$ cat src/rtl/mac_tx_framer_if.sv
// Payload byte stream into the framer and GMII-style transmit bus out of it.
// The master side is the upstream source and bus observer. The slave side is the framer.
interface mac_tx_framer_if;
    logic       in_valid;
    logic [7:0] in_data;
    logic       in_last;
    logic       in_ready;
    logic       tx_enable;
    logic [7:0] tx_data;
    logic       tx_error;
    logic       busy;
    logic       frame_done;

    modport master (
        output in_valid, in_data, in_last,
        input  in_ready, tx_enable, tx_data, tx_error, busy, frame_done
    );

    modport slave (
        input  in_valid, in_data, in_last,
        output in_ready, tx_enable, tx_data, tx_error, busy, frame_done
    );
endinterface

$ cat src/rtl/mac_tx_framer.sv
// Ethernet MAC transmit framer: preamble, SFD, payload, zero pad, FCS, inter-frame gap.
// Also contains crc32, the reflected IEEE 802.3 CRC that the framer uses for the FCS.

// Byte-wide reflected CRC-32 (poly 0xEDB88320, init all-ones, result inverted).
module crc32 (
    input  logic        clock,
    input  logic        clear,
    input  logic        enable,
    input  logic [7:0]  data,
    output logic [31:0] result
);
    logic [31:0] r_crc;

    function automatic logic [31:0] crc_byte(input logic [31:0] c, input logic [7:0] d);
        logic [31:0] v;
        v = c ^ {24'h000000, d};
        for (int unsigned i = 0; i < 8; i++) begin
            v = v[0] ? ((v >> 1) ^ 32'hEDB88320) : (v >> 1);
        end
        return v;
    endfunction

    // CRC register: clear has priority over accumulating a byte.
    always_ff @(posedge clock) begin
        if (clear) begin
            r_crc <= '1;
        end else if (enable) begin
            r_crc <= crc_byte(r_crc, data);
        end
    end

    assign result = ~r_crc;
endmodule

module mac_tx_framer #(
    parameter int PREAMBLE_BYTES = 7,
    parameter int MIN_DATA_BYTES = 60,
    parameter int IFG_BYTES      = 12
) (
    input  logic             clock,
    input  logic             reset,
    mac_tx_framer_if.slave   bus
);
    typedef enum logic [2:0] {
        S_IDLE, S_PREAMBLE, S_SFD, S_PAYLOAD, S_PAD, S_FCS, S_IFG
    } state_t;

    localparam logic [10:0] PRE_LAST = 11'(PREAMBLE_BYTES - 1);
    localparam logic [10:0] IFG_LAST = 11'(IFG_BYTES - 1);
    localparam logic [11:0] MIN_LEN  = 12'(MIN_DATA_BYTES);

    state_t      r_state, w_state_nxt;
    logic [10:0] r_cnt, w_cnt_nxt;
    logic [31:0] r_fcs_sr, w_fcs_nxt;
    logic        r_tx_en, w_tx_en_nxt;
    logic [7:0]  r_tx_data, w_tx_data_nxt;
    logic        r_tx_er, w_tx_er_nxt;
    logic        r_done, w_done_nxt;
    logic        r_busy, w_busy_nxt;

    logic        w_crc_clr, w_crc_en;
    logic [7:0]  w_crc_data;
    logic [31:0] w_crc;
    logic [11:0] w_cnt_p1;
    logic [10:0] w_cnt_sat;

    assign w_cnt_p1  = {1'b0, r_cnt} + 12'd1;
    assign w_cnt_sat = (r_cnt == '1) ? r_cnt : r_cnt + 11'd1;

    crc32 u_crc (
        .clock  (clock),
        .clear  (reset | w_crc_clr),
        .enable (w_crc_en),
        .data   (w_crc_data),
        .result (w_crc)
    );

    // The state names the byte being prepared; every wire output is registered, so a
    // state's byte appears one cycle later. The FCS state reads the CRC on its first
    // cycle, after the final payload/pad byte has been folded in.
    always_comb begin
        w_state_nxt   = r_state;
        w_cnt_nxt     = r_cnt;
        w_fcs_nxt     = r_fcs_sr;
        w_tx_en_nxt   = 1'b0;
        w_tx_data_nxt = 8'h00;
        w_tx_er_nxt   = 1'b0;
        w_done_nxt    = 1'b0;
        w_crc_clr     = 1'b0;
        w_crc_en      = 1'b0;
        w_crc_data    = 8'h00;
        case (r_state)
            S_IDLE: begin
                if (bus.in_valid) begin
                    w_state_nxt   = (PREAMBLE_BYTES > 1) ? S_PREAMBLE : S_SFD;
                    w_cnt_nxt     = 11'd1;
                    w_tx_en_nxt   = 1'b1;
                    w_tx_data_nxt = 8'h55;
                end
            end
            S_PREAMBLE: begin
                w_tx_en_nxt   = 1'b1;
                w_tx_data_nxt = 8'h55;
                w_crc_clr     = 1'b1;
                if (r_cnt >= PRE_LAST) begin
                    w_state_nxt = S_SFD;
                    w_cnt_nxt   = '0;
                end else begin
                    w_cnt_nxt = r_cnt + 11'd1;
                end
            end
            S_SFD: begin
                w_tx_en_nxt   = 1'b1;
                w_tx_data_nxt = 8'hD5;
                w_crc_clr     = 1'b1;
                w_state_nxt   = S_PAYLOAD;
                w_cnt_nxt     = '0;
            end
            S_PAYLOAD: begin
                w_tx_en_nxt = 1'b1;
                if (bus.in_valid) begin
                    w_tx_data_nxt = bus.in_data;
                    w_crc_en      = 1'b1;
                    w_crc_data    = bus.in_data;
                    w_cnt_nxt     = w_cnt_sat;
                    if (bus.in_last) begin
                        if (w_cnt_p1 < MIN_LEN) begin
                            w_state_nxt = S_PAD;
                        end else begin
                            w_state_nxt = S_FCS;
                            w_cnt_nxt   = '0;
                        end
                    end
                end else begin
                    w_tx_er_nxt = 1'b1;
                    w_state_nxt = S_IFG;
                    w_cnt_nxt   = '0;
                end
            end
            S_PAD: begin
                w_tx_en_nxt = 1'b1;
                w_crc_en    = 1'b1;
                if (w_cnt_p1 >= MIN_LEN) begin
                    w_state_nxt = S_FCS;
                    w_cnt_nxt   = '0;
                end else begin
                    w_cnt_nxt = w_cnt_sat;
                end
            end
            S_FCS: begin
                w_tx_en_nxt = 1'b1;
                if (r_cnt == 11'd0) begin
                    w_tx_data_nxt = w_crc[7:0];
                    w_fcs_nxt     = {8'h00, w_crc[31:8]};
                end else begin
                    w_tx_data_nxt = r_fcs_sr[7:0];
                    w_fcs_nxt     = {8'h00, r_fcs_sr[31:8]};
                end
                if (r_cnt == 11'd3) begin
                    w_done_nxt  = 1'b1;
                    w_state_nxt = S_IFG;
                    w_cnt_nxt   = '0;
                end else begin
                    w_cnt_nxt = r_cnt + 11'd1;
                end
            end
            S_IFG: begin
                if (r_cnt >= IFG_LAST) begin
                    w_state_nxt = S_IDLE;
                    w_cnt_nxt   = '0;
                end else begin
                    w_cnt_nxt = r_cnt + 11'd1;
                end
            end
            default: begin
                w_state_nxt = S_IDLE;
                w_cnt_nxt   = '0;
            end
        endcase
        w_busy_nxt = (w_state_nxt != S_IDLE);
    end

    // State, counters and registered bus outputs.
    always_ff @(posedge clock) begin
        if (reset) begin
            r_state   <= S_IDLE;
            r_cnt     <= '0;
            r_fcs_sr  <= '0;
            r_tx_en   <= 1'b0;
            r_tx_data <= '0;
            r_tx_er   <= 1'b0;
            r_done    <= 1'b0;
            r_busy    <= 1'b0;
        end else begin
            r_state   <= w_state_nxt;
            r_cnt     <= w_cnt_nxt;
            r_fcs_sr  <= w_fcs_nxt;
            r_tx_en   <= w_tx_en_nxt;
            r_tx_data <= w_tx_data_nxt;
            r_tx_er   <= w_tx_er_nxt;
            r_done    <= w_done_nxt;
            r_busy    <= w_busy_nxt;
        end
    end

    assign bus.in_ready   = (r_state == S_PAYLOAD);
    assign bus.tx_enable  = r_tx_en;
    assign bus.tx_data    = r_tx_data;
    assign bus.tx_error   = r_tx_er;
    assign bus.busy       = r_busy;
    assign bus.frame_done = r_done;
endmodule

$ cat src/flat_wrapper.sv
// flat-port wrapper written by rule: the top's interface ports become plain ports
module mac_tx_framer_flat 
#(
    parameter int PREAMBLE_BYTES = 7,
    parameter int MIN_DATA_BYTES = 60,
    parameter int IFG_BYTES      = 12
)
  (clock, reset, bus_in_valid, bus_in_data, bus_in_last, bus_in_ready, bus_tx_enable, bus_tx_data, bus_tx_error, bus_busy, bus_frame_done);
  mac_tx_framer_if bus_i ();
  input  logic clock;
  input  logic reset;
  input wire logic [$bits(bus_i.in_valid)-1:0] bus_in_valid;
  input wire logic [$bits(bus_i.in_data)-1:0] bus_in_data;
  input wire logic [$bits(bus_i.in_last)-1:0] bus_in_last;
  output wire logic [$bits(bus_i.in_ready)-1:0] bus_in_ready;
  output wire logic [$bits(bus_i.tx_enable)-1:0] bus_tx_enable;
  output wire logic [$bits(bus_i.tx_data)-1:0] bus_tx_data;
  output wire logic [$bits(bus_i.tx_error)-1:0] bus_tx_error;
  output wire logic [$bits(bus_i.busy)-1:0] bus_busy;
  output wire logic [$bits(bus_i.frame_done)-1:0] bus_frame_done;
  assign bus_i.in_valid = bus_in_valid;
  assign bus_i.in_data = bus_in_data;
  assign bus_i.in_last = bus_in_last;
  assign bus_in_ready = bus_i.in_ready;
  assign bus_tx_enable = bus_i.tx_enable;
  assign bus_tx_data = bus_i.tx_data;
  assign bus_tx_error = bus_i.tx_error;
  assign bus_busy = bus_i.busy;
  assign bus_frame_done = bus_i.frame_done;
  mac_tx_framer #(.PREAMBLE_BYTES(PREAMBLE_BYTES), .MIN_DATA_BYTES(MIN_DATA_BYTES), .IFG_BYTES(IFG_BYTES)) u_core (.clock(clock), .reset(reset), .bus(bus_i));
endmodule
$ cat config.mk
export PLATFORM = ihp-sg13g2
export DESIGN_NAME = mac_tx_framer_flat
export DESIGN_NICKNAME = d
export VERILOG_FILES = /design/src/rtl/mac_tx_framer_if.sv /design/src/rtl/mac_tx_framer.sv /design/src/flat_wrapper.sv
export SDC_FILE = /design/constraint.sdc
export NUM_CORES = 1
export LEC_CHECK = 0
export ABC_AREA = 0
export BUFFER_PORTS_ARGS = -buffer_cell sg13g2_buf_1
export CAP_MARGIN = 10
export CORE_ASPECT_RATIO = 0.7
export CORE_MARGIN = 24
export CORE_UTILIZATION = 55
export CTS_BUF_LIST = sg13g2_buf_16
export DETAILED_ROUTE_END_ITERATION = 7
export PLACE_DENSITY = 0.86
export SETUP_SLACK_MARGIN = 0.5
export SLEW_MARGIN = 20
export SYNTH_ARGS = -nofsm -noshare
export SYNTH_HDL_FRONTEND = slang
export SYNTH_HIERARCHICAL = 1
export SYNTH_SLANG_ARGS = --single-unit
$ cat constraint.sdc
create_clock -name clock -period 2.6 [get_ports clock]
set_input_delay 0.52 -clock clock [delete_from_list [all_inputs] [get_ports clock]]
set_output_delay 0.52 -clock clock [all_outputs]
set_load 0.02 [all_outputs]
==> results of run 1 <==
==> final cells by class <==
cell class	instances	share of cell area, %
clock buffers	17	6.97
flip-flops and latches	82	36.3
inverters	43	2.17
tie cells	82	5.38
repair buffers	95	6.61
multi-input cells	432	41.9
clock inverters	14	0.689
==> path summary, 6_finish.rpt <==
kind / endpoint / slack, ns / startpoint
setup reg to reg: u_core/u_crc/r_crc[20] / 0.62 / u_core/r_state[0]
hold reg to reg: u_core/r_fcs_sr[19] / 0.30 / u_core/r_fcs_sr[19]
hold / removal: u_core/r_fcs_sr[19] / 0.30 / u_core/r_fcs_sr[19]
setup / recovery: u_core/u_crc/r_crc[20] / 0.56 / bus_in_valid
==> through the flow <==
stage          instance area, um2  cells
2_1_floorplan                9810    672
3_3_place_gp                 9990    709
3_5_place_dp                 9990    709
4_1_cts                     10900    751
5_1_grt                     11100    765
6_report                    11100    765
==> synthesized netlist by cell type, drive strengths merged <==
cell type / count / area, um2
a221oi: 5 / 72.6
or4: 2 / 29.0
nand3b: 1 / 12.7
and4: 2 / 29.0
dfrbpq: 82 / 4020
and3: 4 / 50.8
nand2: 30 / 232
tiehi: 2 / 14.5
xor2: 8 / 116
nor2: 87 / 639
mux2: 25 / 457
nor3: 23 / 325
inv: 43 / 234
nand3: 15 / 136
nor4: 7 / 98.0
nand4: 2 / 21.8
o21ai: 26 / 236
a21o: 5 / 63.5
or2: 33 / 301
a21oi: 60 / 577
a22oi: 1 / 10.8
nand2b: 11 / 99.8
nor2b: 4 / 36.3
xnor2: 63 / 914
and2: 16 / 145
or3: 2 / 25.4
buf: 33 / 330
==> power breakdown <==
part / switching [mW] / total [mW] / internal, mW
Sequential: 0.00524 / 1.65 / 1.65
Clock: 0.427 / 1.39 / 0.958
Combinational: 0.0773 / 0.119 / 0.0415
==> critical path, delay by kind of cell <==
kind / cells / cell delay, ns
AOI/OAI and AO/OA: 1 / 0.08
and+or+nand+nor: 2 / 0.29
buffers and inverters: 3 / 0.38
xor gates and xnor gates: 5 / 0.85
==> logic make-up after synthesis <==
kind of cell / after synthesis / share of synthesized area [%]
flops: 82 / 43.5
buf+inv: 76 / 6.12
simple gates: 239 / 23.6
xor+xnor: 71 / 11.2
compound gates: 97 / 10.4
other cells: 2 / 0.157
mux: 25 / 4.96
==> state kept, by name, summed over array words and instances, names as in the netlist <==
signal and cells:
u_core/u_crc/r_crc 32, u_core/r_fcs_sr 24, u_core/r_cnt 11, u_core/bus.tx_data 8
u_core/r_state 3, u_core/bus.busy 1, u_core/bus.frame_done 1, u_core/bus.tx_enable 1
u_core/bus.tx_error 1
==> per-layer routing <==
layer / routed length (um) / part of all wire, % / vias to the layer above / track usage, %
Metal5: 17 / 0.093 / - / 0
Metal4: 925 / 5.1 / 4 / 0.214
Metal3: 8440 / 46 / 214 / 12.8
Metal2: 8800 / 48 / 2046 / 19.2
Metal1: - / - / 2260 / -
==> repair_timing <==
item | in CTS | in global routing
gates resized for setup | 0 | 5
pin swaps | 7 | 10
setup buffers | 11 | 14
setup endpoints to repair | 10 | 19
==> impl_metrics.json, run 1 <==
{
  "power.total_mw": 3.16,
  "cts.sinks": 82,
  "rows": 28,
  "fill_cells": 765,
  "antenna-diode-count": 0,
  "fin_nets": 765,
  "syn_avg_cell_area_um2": 15.6,
  "die_h_um": 156,
  "fin_skew_ns": 0.00630,
  "syn_area_mm2": 0.00922,
  "end_kind": "flop",
  "drc": 0,
  "setup.worst_path.start_class": "primary input",
  "layout_common_cells": "nor2_1, buf_1, dfrbpq_1, tiehi, xnor2_1",
  "post-place-ws_ns": 0.186,
  "synth-seq-area-share_pct": 43.5,
  "worst_slack_ns": 0.564,
  "tns_ns": 0,
  "slew_viol_final": 0,
  "grt_max_degree": 17,
  "grt_usage_pct": 7.83,
  "netlist_instances": 592,
  "detail-route-antenna-nets": 0,
  "cts_tree": "done",
  "tightest_slew_ns": 0.409,
  "ys_types": 37,
  "die_area_mm2": 0.0317,
  "fmax_mhz": 491,
  "grt-ovfl-total": 0,
  "hold_path_class": "reg -> reg",
  "setup_viol": 0,
  "h-tree-depth": 4,
  "p_leak_nw": 403,
  "maxCapViolations": 0,
  "first_global_vias": 4515,
  "fin_util_pct": 67.6,
  "tap_cells": 0,
  "cp.required_ns": 2.69,
  "path_class": "in -> reg",
  "synth-seq-cells": 82,
  "antenna_found_initial": 0,
  "relSlewSlack_pct": 83.7,
  "slowest_delay_ns": 0.21,
  "clk_pin_slew_ns": 0.02,
  "vias": 4524,
  "critPathMostFrequentCell": "xnor2_1",
  "syn_to_final_growth_pct": 19.9,
  "seq_area_mm2": 0.00402,
  "start_util_pct": 56.4,
  "cp_max_fo": 8,
  "rsz0062_at_grt": "false",
  "status": "complete, but fails checks",
  "final_common_cell": "nor2_1",
  "multiInputGateArea_mm2": 0.00463,
  "power_density_mw_per_mm2": 285,
  "synth_warnings": 5,
  "slowest_stage": "xor2_1",
  "dr.first_iter.drc_count": 254,
  "violations": "max-fanout violations",
  "path_cells": "buf_1 -> inv_4 -> nor2_2 -> and2_1 -> xnor2_1 -> buf_1 -> xor2_1 -> xnor2_1 -> xnor2_1 -> xnor2_1 -> o21ai_1",
  "drive_above_1_share_pct": 8.37,
  "vdd_drop_max_mv": 5.85,
  "drv_fanout": 1,
  "grt_pass1_wl_um": 28900,
  "gp_congestion": 0.536,
  "cts_buffers": 17,
  "postRouteWirelength_um": 18200,
  "drt_pass1_iterations": 5,
  "min_period_ns": 2.04,
  "dpl.hpwl_um": 13200,
  "cts_hold_buf": 0,
  "reg2reg_depth": 11,
  "cts_buffer_depth": 2,
  "clock_latency_ns": 0.22,
  "io-pin-count": 25,
  "core_region_area_mm2": 0.0164,
  "min_period_over_period_pct": 78.3,
  "fp.dieW_um": 203,
  "vias_per_cell": 5.91,
  "crit_arrival_ns": 2.12,
  "hold_slack_ns": 0.296,
  "hold_viol": 0,
  "wl_per_cell_um": 23.8,
  "numPortBuffers": 24,
  "hold-path-cell-count": 2,
  "cts-root-buf": "buf_16"
}
(Power assumes the default switching activity.)
==> run 2: changes to the inputs <==
- ABC_AREA: 0 -> 1
- PLACE_DENSITY: 0.86 -> 0.9
- clock period: 2.6 -> 1.7 ns (I/O delays scaled with it)
==> run 2 against run 1 <==
Compared with the run above: the run ends with max-fanout violations, negative setup slack unresolved; first-iteration DRC count rose to 5.1 times the previous value; combinational power increased to 7.2 times the previous value; hold slack improved by 0.034 ns; via count increased by 52%; non-clock buffer count increased by 159; sequential cell count did not move.
==> impl_metrics.json, run 2 <==
{
  "maxCapViolations": 0,
  "yosys.area.top_type": "dfrbpq_1",
  "cts_tree": "done",
  "hold_viol": 0,
  "p_leak_nw": 279,
  "grtUsagemetal4_pct": 2.09,
  "dp.cells": 777,
  "dr.first_iter.drc_count": 1297,
  "power.total_mw": 5.68,
  "ys_types": 26,
  "top_usage_layer": "Metal2",
  "syn_area_mm2": 0.00888,
  "first_global_vias": 5395,
  "drc": 0,
  "final_common_cell": "buf_1",
  "syn_avg_cell_area_um2": 14.1,
  "metal4_length_um": 8450,
  "rows": 27,
  "fp.dieW_um": 200,
  "antenna-diode-count": 0,
  "path_class": "reg -> reg",
  "reg2reg_depth": 16,
  "vdd_drop_max_mv": 5.45,
  "setup_viol": 38,
  "power_density_mw_per_mm2": 418,
  "globalRoutemetal2Util_pct": 27.6,
  "clk_pin_slew_ns": 0.03,
  "synth-seq-area-share_pct": 45.2,
  "fin_area_mm2": 0.0136,
  "metal3_usage_pct": 14.9,
  "wl_metal3_um": 12100,
  "postRouteWirelength_um": 35300,
  "fin_skew_ns": 0.00618,
  "synth_top_flop_cell": "dfrbpq_1",
  "power_switching_mw": 1.24,
  "syn_to_final_growth_pct": 53.0,
  "clkPwrFrac_pct": 39.3,
  "setup.worst_path.start_class": "flop",
  "slew_viol_final": 0,
  "cts_hold_buf": 0,
  "p_int_mw": 4.44,
  "fill_cells": 371,
  "netlist_instances": 630,
  "fin_nets": 966,
  "vias": 6868,
  "clock_latency_ns": 0.22,
  "seq_area_mm2": 0.00404,
  "min_period_ns": 2.16,
  "tightest_slew_ns": 0.599,
  "vias_per_cell": 7.11,
  "grt_usage_pct": 10.8,
  "synth.top_cell.area_share_pct": 45.2,
  "antenna_found_initial": 0,
  "p_sw_share_pct": 21.8,
  "cts_buffer_depth": 2,
  "core_region_area_mm2": 0.0155,
  "hold-path-cell-count": 2,
  "drv_fanout": 1,
  "largest_reg_flops": 32,
  "p_comb_share_pct": 15.1,
  "multiInputGateArea_mm2": 0.00471,
  "status": "complete, but fails checks",
  "min_period_over_period_pct": 127,
  "cp_max_fo": 6,
  "grt_max_degree": 17,
  "gp_congestion": 0.504,
  "synth_warnings": 5,
  "post-place-ws_ns": -0.215,
  "dpl.hpwl_um": 14700,
  "synth.top_cells.by_area": "dfrbpq_1, a21oi_1, xnor2_1, nand2_1, o21ai_1",
  "cts_buffers": 17,
  "detail-route-antenna-nets": 0,
  "drive_above_1_share_pct": 28.0,
  "grt-ovfl-total": 0,
  "fin_cells": 966,
  "crit_arrival_ns": 2.25,
  "fin_util_pct": 87.8,
  "grt_pass1_wl_um": 37400,
  "wl_per_cell_um": 36.5,
  "wl_metal2_um": 14100,
  "drt_pass1_iterations": 5,
  "cp.required_ns": 1.79,
  "io-pin-count": 25,
  "die_h_um": 154,
  "hold_path_class": "reg -> reg",
  "regMostFlops": "u_core/u_crc/r_crc",
  "h-tree-depth": 4,
  "violations": "max-fanout violations, negative setup slack",
  "cts-root-buf": "buf_16",
  "relSlewSlack_pct": 76.1,
  "fmax_mhz": 463,
  "numPortBuffers": 24,
  "ys_top_cells_by_count": "nand2_1, a21oi_1, dfrbpq_1, inv_1, o21ai_1",
  "p_seq_share_pct": 45.5,
  "place_area_mm2": 0.00993,
  "reg_top3": "u_core/u_crc/r_crc (32), u_core/r_fcs_sr (24), u_core/r_cnt (11)",
  "die_area_mm2": 0.0309,
  "cts.sinks": 82,
  "rsz0062_at_grt": "true",
  "start_util_pct": 57.4,
  "end_kind": "flop",
  "worst_slack_ns": -0.460,
  "synth-seq-cells": 82,
  "layout_common_cells": "buf_1, tiehi, inv_1",
  "yosysMostFrequentCell": "nand2_1",
  "tap_cells": 0
}
run 2: cells by family after synthesis:
family | count (synthesis) | synth area share [%]
other cells | 2 | 0.163
simple gates | 201 | 18.0
buf+inv | 106 | 7.88
compound gates | 168 | 17.2
flops | 82 | 45.2
xor+xnor | 71 | 11.6
run 2: worst max-delay path: stages, from the launching register on:
cell and delay (ns):
dfrbpq_1 0.21, inv_2 0.06, nor3_2 0.11, nand2_2 0.09
buf_8 0.10, inv_8 0.03, nand2_1 0.08, inv_2 0.06
xnor2_1 0.21, xnor2_1 0.24, buf_2 0.16, xnor2_1 0.13
buf_1 0.12, nand2_1 0.10, nand3_1 0.08, nand3_1 0.16
nand2_1 0.10
run 2: power groups by stage:
stage	clock network (mW)	registers [mW]	logic, mW
floorplan	0	2.60	0.233
global placement	0	2.59	0.325
detailed placement	0	2.60	0.340
CTS	2.16	2.58	0.435
global route	2.31	2.59	0.884
finish	2.24	2.59	0.860
run 2: final timing paths:
check        slack [ns]                     end               from
max               -0.46  u_core/u_crc/r_crc[20]  u_core/r_state[0]
min                0.33         u_core/r_cnt[4]    u_core/r_cnt[4]
max reg2reg       -0.46  u_core/u_crc/r_crc[20]  u_core/r_state[0]
min reg2reg        0.33         u_core/r_cnt[4]    u_core/r_cnt[4]
run 2: final cells by class:
class / count / share of cell area [%]
inverter: 77 / 3.70
tie: 82 / 4.38
multi-input combinational: 440 / 34.7
clock inverter: 14 / 0.561
sequential: 82 / 29.7
clock buffer: 17 / 5.67
timing repair buffer: 254 / 21.3
run 2: metal layers:
layer | vias to the layer above | part of all wire [%]
Metal5 | - | 1.7
Metal4 | 106 | 24
Metal3 | 959 | 34
Metal2 | 3126 | 40
Metal1 | 2677 | -
run 2: stage by stage:
step	setup TNS (ns)	hold WS, ns
finish	-7.59	0.329
global route	-9.15	0.338
global placement	-0.116	0.315
detailed placement	-1.42	0.318
floorplan	-0.238	0.292
CTS	0	0.332
run 2: timing repair:
item	in CTS	in global routing
pin swaps	37	67
setup endpoints to repair	76	81
resized for setup	86	203
setup buffers	85	73
==> run 3: changes to the inputs <==
- ABC_AREA: 1 -> default
- PLACE_DENSITY: 0.9 -> 0.89
==> run 3 against run 2 <==
Compared with the run above: the flow still finishes with violations (max-fanout violations, negative setup slack); critical path depth fell by 1; total power fell by 12%; critical endpoint is now u_core/u_crc/r_crc[15]; core utilization fell by 7.7 points; die area rose by 2.8%; global-route usage fell by 0.64 points.
==> impl_metrics.json, run 3 (synthesis gave the netlist of run 1 again) <==
{
  "grt_usage_pct": 10.1,
  "power_switching_mw": 0.879,
  "cp_max_fo": 4,
  "cts-root-buf": "buf_16",
  "fill_cells": 501,
  "clk_pin_slew_ns": 0.03,
  "tightest_slew_ns": 0.335,
  "power_density_mw_per_mm2": 383,
  "cp.required_ns": 1.79,
  "cts_buffer_depth": 2,
  "fmax_mhz": 483,
  "drive_above_1_share_pct": 25.8,
  "hold_viol": 0,
  "layout_common_cells": "buf_1, tiehi, dfrbpq_1",
  "largest_reg_flops": 32,
  "end_kind": "flop",
  "grt_pass1_wl_um": 36300,
  "drv_fanout": 1,
  "core_region_area_mm2": 0.0164,
  "start_util_pct": 56.4,
  "antenna-diode-count": 0,
  "dp.cells": 747,
  "clkPwrFrac_pct": 43.2,
  "regMostFlops": "u_core/u_crc/r_crc",
  "h-tree-depth": 4,
  "die_area_mm2": 0.0317,
  "drt_pass1_iterations": 5,
  "clock_latency_ns": 0.23,
  "wl_metal2_um": 12700,
  "numPortBuffers": 24,
  "fin_cells": 865,
  "vias_per_cell": 6.86,
  "p_int_mw": 4.14,
  "cts_buffers": 17,
  "fin_nets": 865,
  "io-pin-count": 25,
  "post-place-ws_ns": -0.199,
  "dr.first_iter.drc_count": 918,
  "status": "complete, but fails checks",
  "path_class": "reg -> reg",
  "first_global_vias": 5056,
  "setup_viol": 46,
  "p_leak_nw": 352,
  "vias": 5934,
  "antenna_found_initial": 0,
  "rsz0062_at_grt": "true",
  "maxCapViolations": 0,
  "cts.sinks": 82,
  "setup.worst_path.start_class": "flop",
  "p_comb_share_pct": 6.4,
  "p_seq_share_pct": 50.5,
  "p_sw_share_pct": 17.5,
  "worst_slack_ns": -0.372,
  "rrSetupSlack_ns": -0.37,
  "violations": "max-fanout violations, negative setup slack",
  "cts_tree": "done",
  "min_period_ns": 2.07,
  "detail-route-antenna-nets": 0,
  "drc": 0,
  "grt_max_degree": 17,
  "wl_per_cell_um": 35.4,
  "syn_to_final_growth_pct": 42.0,
  "dpl.hpwl_um": 14400,
  "wl_metal3_um": 12100,
  "slew_viol_final": 0,
  "crit_arrival_ns": 2.16,
  "grt-ovfl-total": 0,
  "seq_area_mm2": 0.00403,
  "postRouteWirelength_um": 30600,
  "tap_cells": 0,
  "fin_skew_ns": 0.0209,
  "vdd_drop_max_mv": 13.4,
  "fp.dieW_um": 203,
  "rows": 28,
  "hold_slack_ns": 0.311,
  "die_h_um": 156,
  "final_common_cell": "buf_1",
  "multiInputGateArea_mm2": 0.00494,
  "relSlewSlack_pct": 86.6,
  "min_period_over_period_pct": 122,
  "metal4_length_um": 5500,
  "reg_top3": "u_core/u_crc/r_crc (32), u_core/r_fcs_sr (24), u_core/r_cnt (11)",
  "gp_congestion": 0.537,
  "hold_path_class": "reg -> reg"
}
[run 3: cell count changes in the layout (fill, tap and decap cells not counted), sizes merged, moves of 33 or more]
cell / before / now
a21oi: 104 / 60
buf: 271 / 212
inv: 91 / 57
nand2: 111 / 30
nor2: 37 / 87
o21ai: 63 / 26
or2: 0 / 33
[run 3: power by group through the flow]
stage	logic [mW]	clock network, mW	registers (mW)
final	0.319	2.17	2.53
after global routing	0.333	2.26	2.53
after CTS	0.265	2.13	2.53
after detailed placement	0.189	0	2.55
after global placement	0.184	0	2.55
after floorplan	0.138	0	2.55
[run 3: cell type report]
class,count,share of cell area (%)
clock buffers,17,5.89
tie cells,82,4.54
clock inverters,14,0.582
multi-input cells,432,37.8
repair buffers,195,18.5
flip-flops and latches,82,30.8
inverters,43,1.90
[run 3: final timing paths]
kind	start	to	cells past startpoint
worst max-delay path	u_core/r_state[2]	u_core/u_crc/r_crc[15]	15
worst min register to register	u_core/r_fcs_sr[21]	u_core/r_fcs_sr[21]	2
worst min-delay path	u_core/r_fcs_sr[21]	u_core/r_fcs_sr[21]	2
worst max register to register	u_core/r_state[2]	u_core/u_crc/r_crc[15]	15
[run 3: per-layer routing]
layer	up-vias	track usage, %	share of wire [%]
Metal3	741	14.6	40
Metal1	2464	-	-
Metal2	2675	26.2	41
Metal4	54	1.35	18
Metal5	-	0.0543	1.1
[run 3: critical path: stages, from the launching register on]
cell      delay [ns]
dfrbpq_1        0.18
nand3b_1        0.12
buf_4           0.11
nor2_2          0.12
buf_2           0.12
and2_1          0.13
xnor2_1         0.15
buf_2           0.14
buf_8           0.08
xnor2_1         0.08
buf_2           0.14
buf_2           0.11
buf_2           0.08
xnor2_1         0.14
a21oi_1         0.13
or2_1           0.13
[run 3: timing repair]
action	CTS	global route
resized for setup	102	83
endpoints found under the setup margin	80	81
pin swaps	51	55
setup buffers	60	27
hold buffers	0	0
[run 3: stage by stage]
| stage | power [mW] | cell area, um2 | setup TNS [ns] | util, % |
|---|---|---|---|---|
| after floorplan | 2.69 | 9880 | -0.914 | - |
| after global routing | 5.13 | 13100 | -15.93 | 80.1 |
| after detailed placement | 2.74 | 10400 | -2.42 | 63.5 |
| after CTS | 4.93 | 12300 | -1.16 | 74.9 |
| final | 5.02 | 13100 | -11.13 | 80.1 |
| after global placement | 2.73 | 10400 | -1.36 | 63.5 |
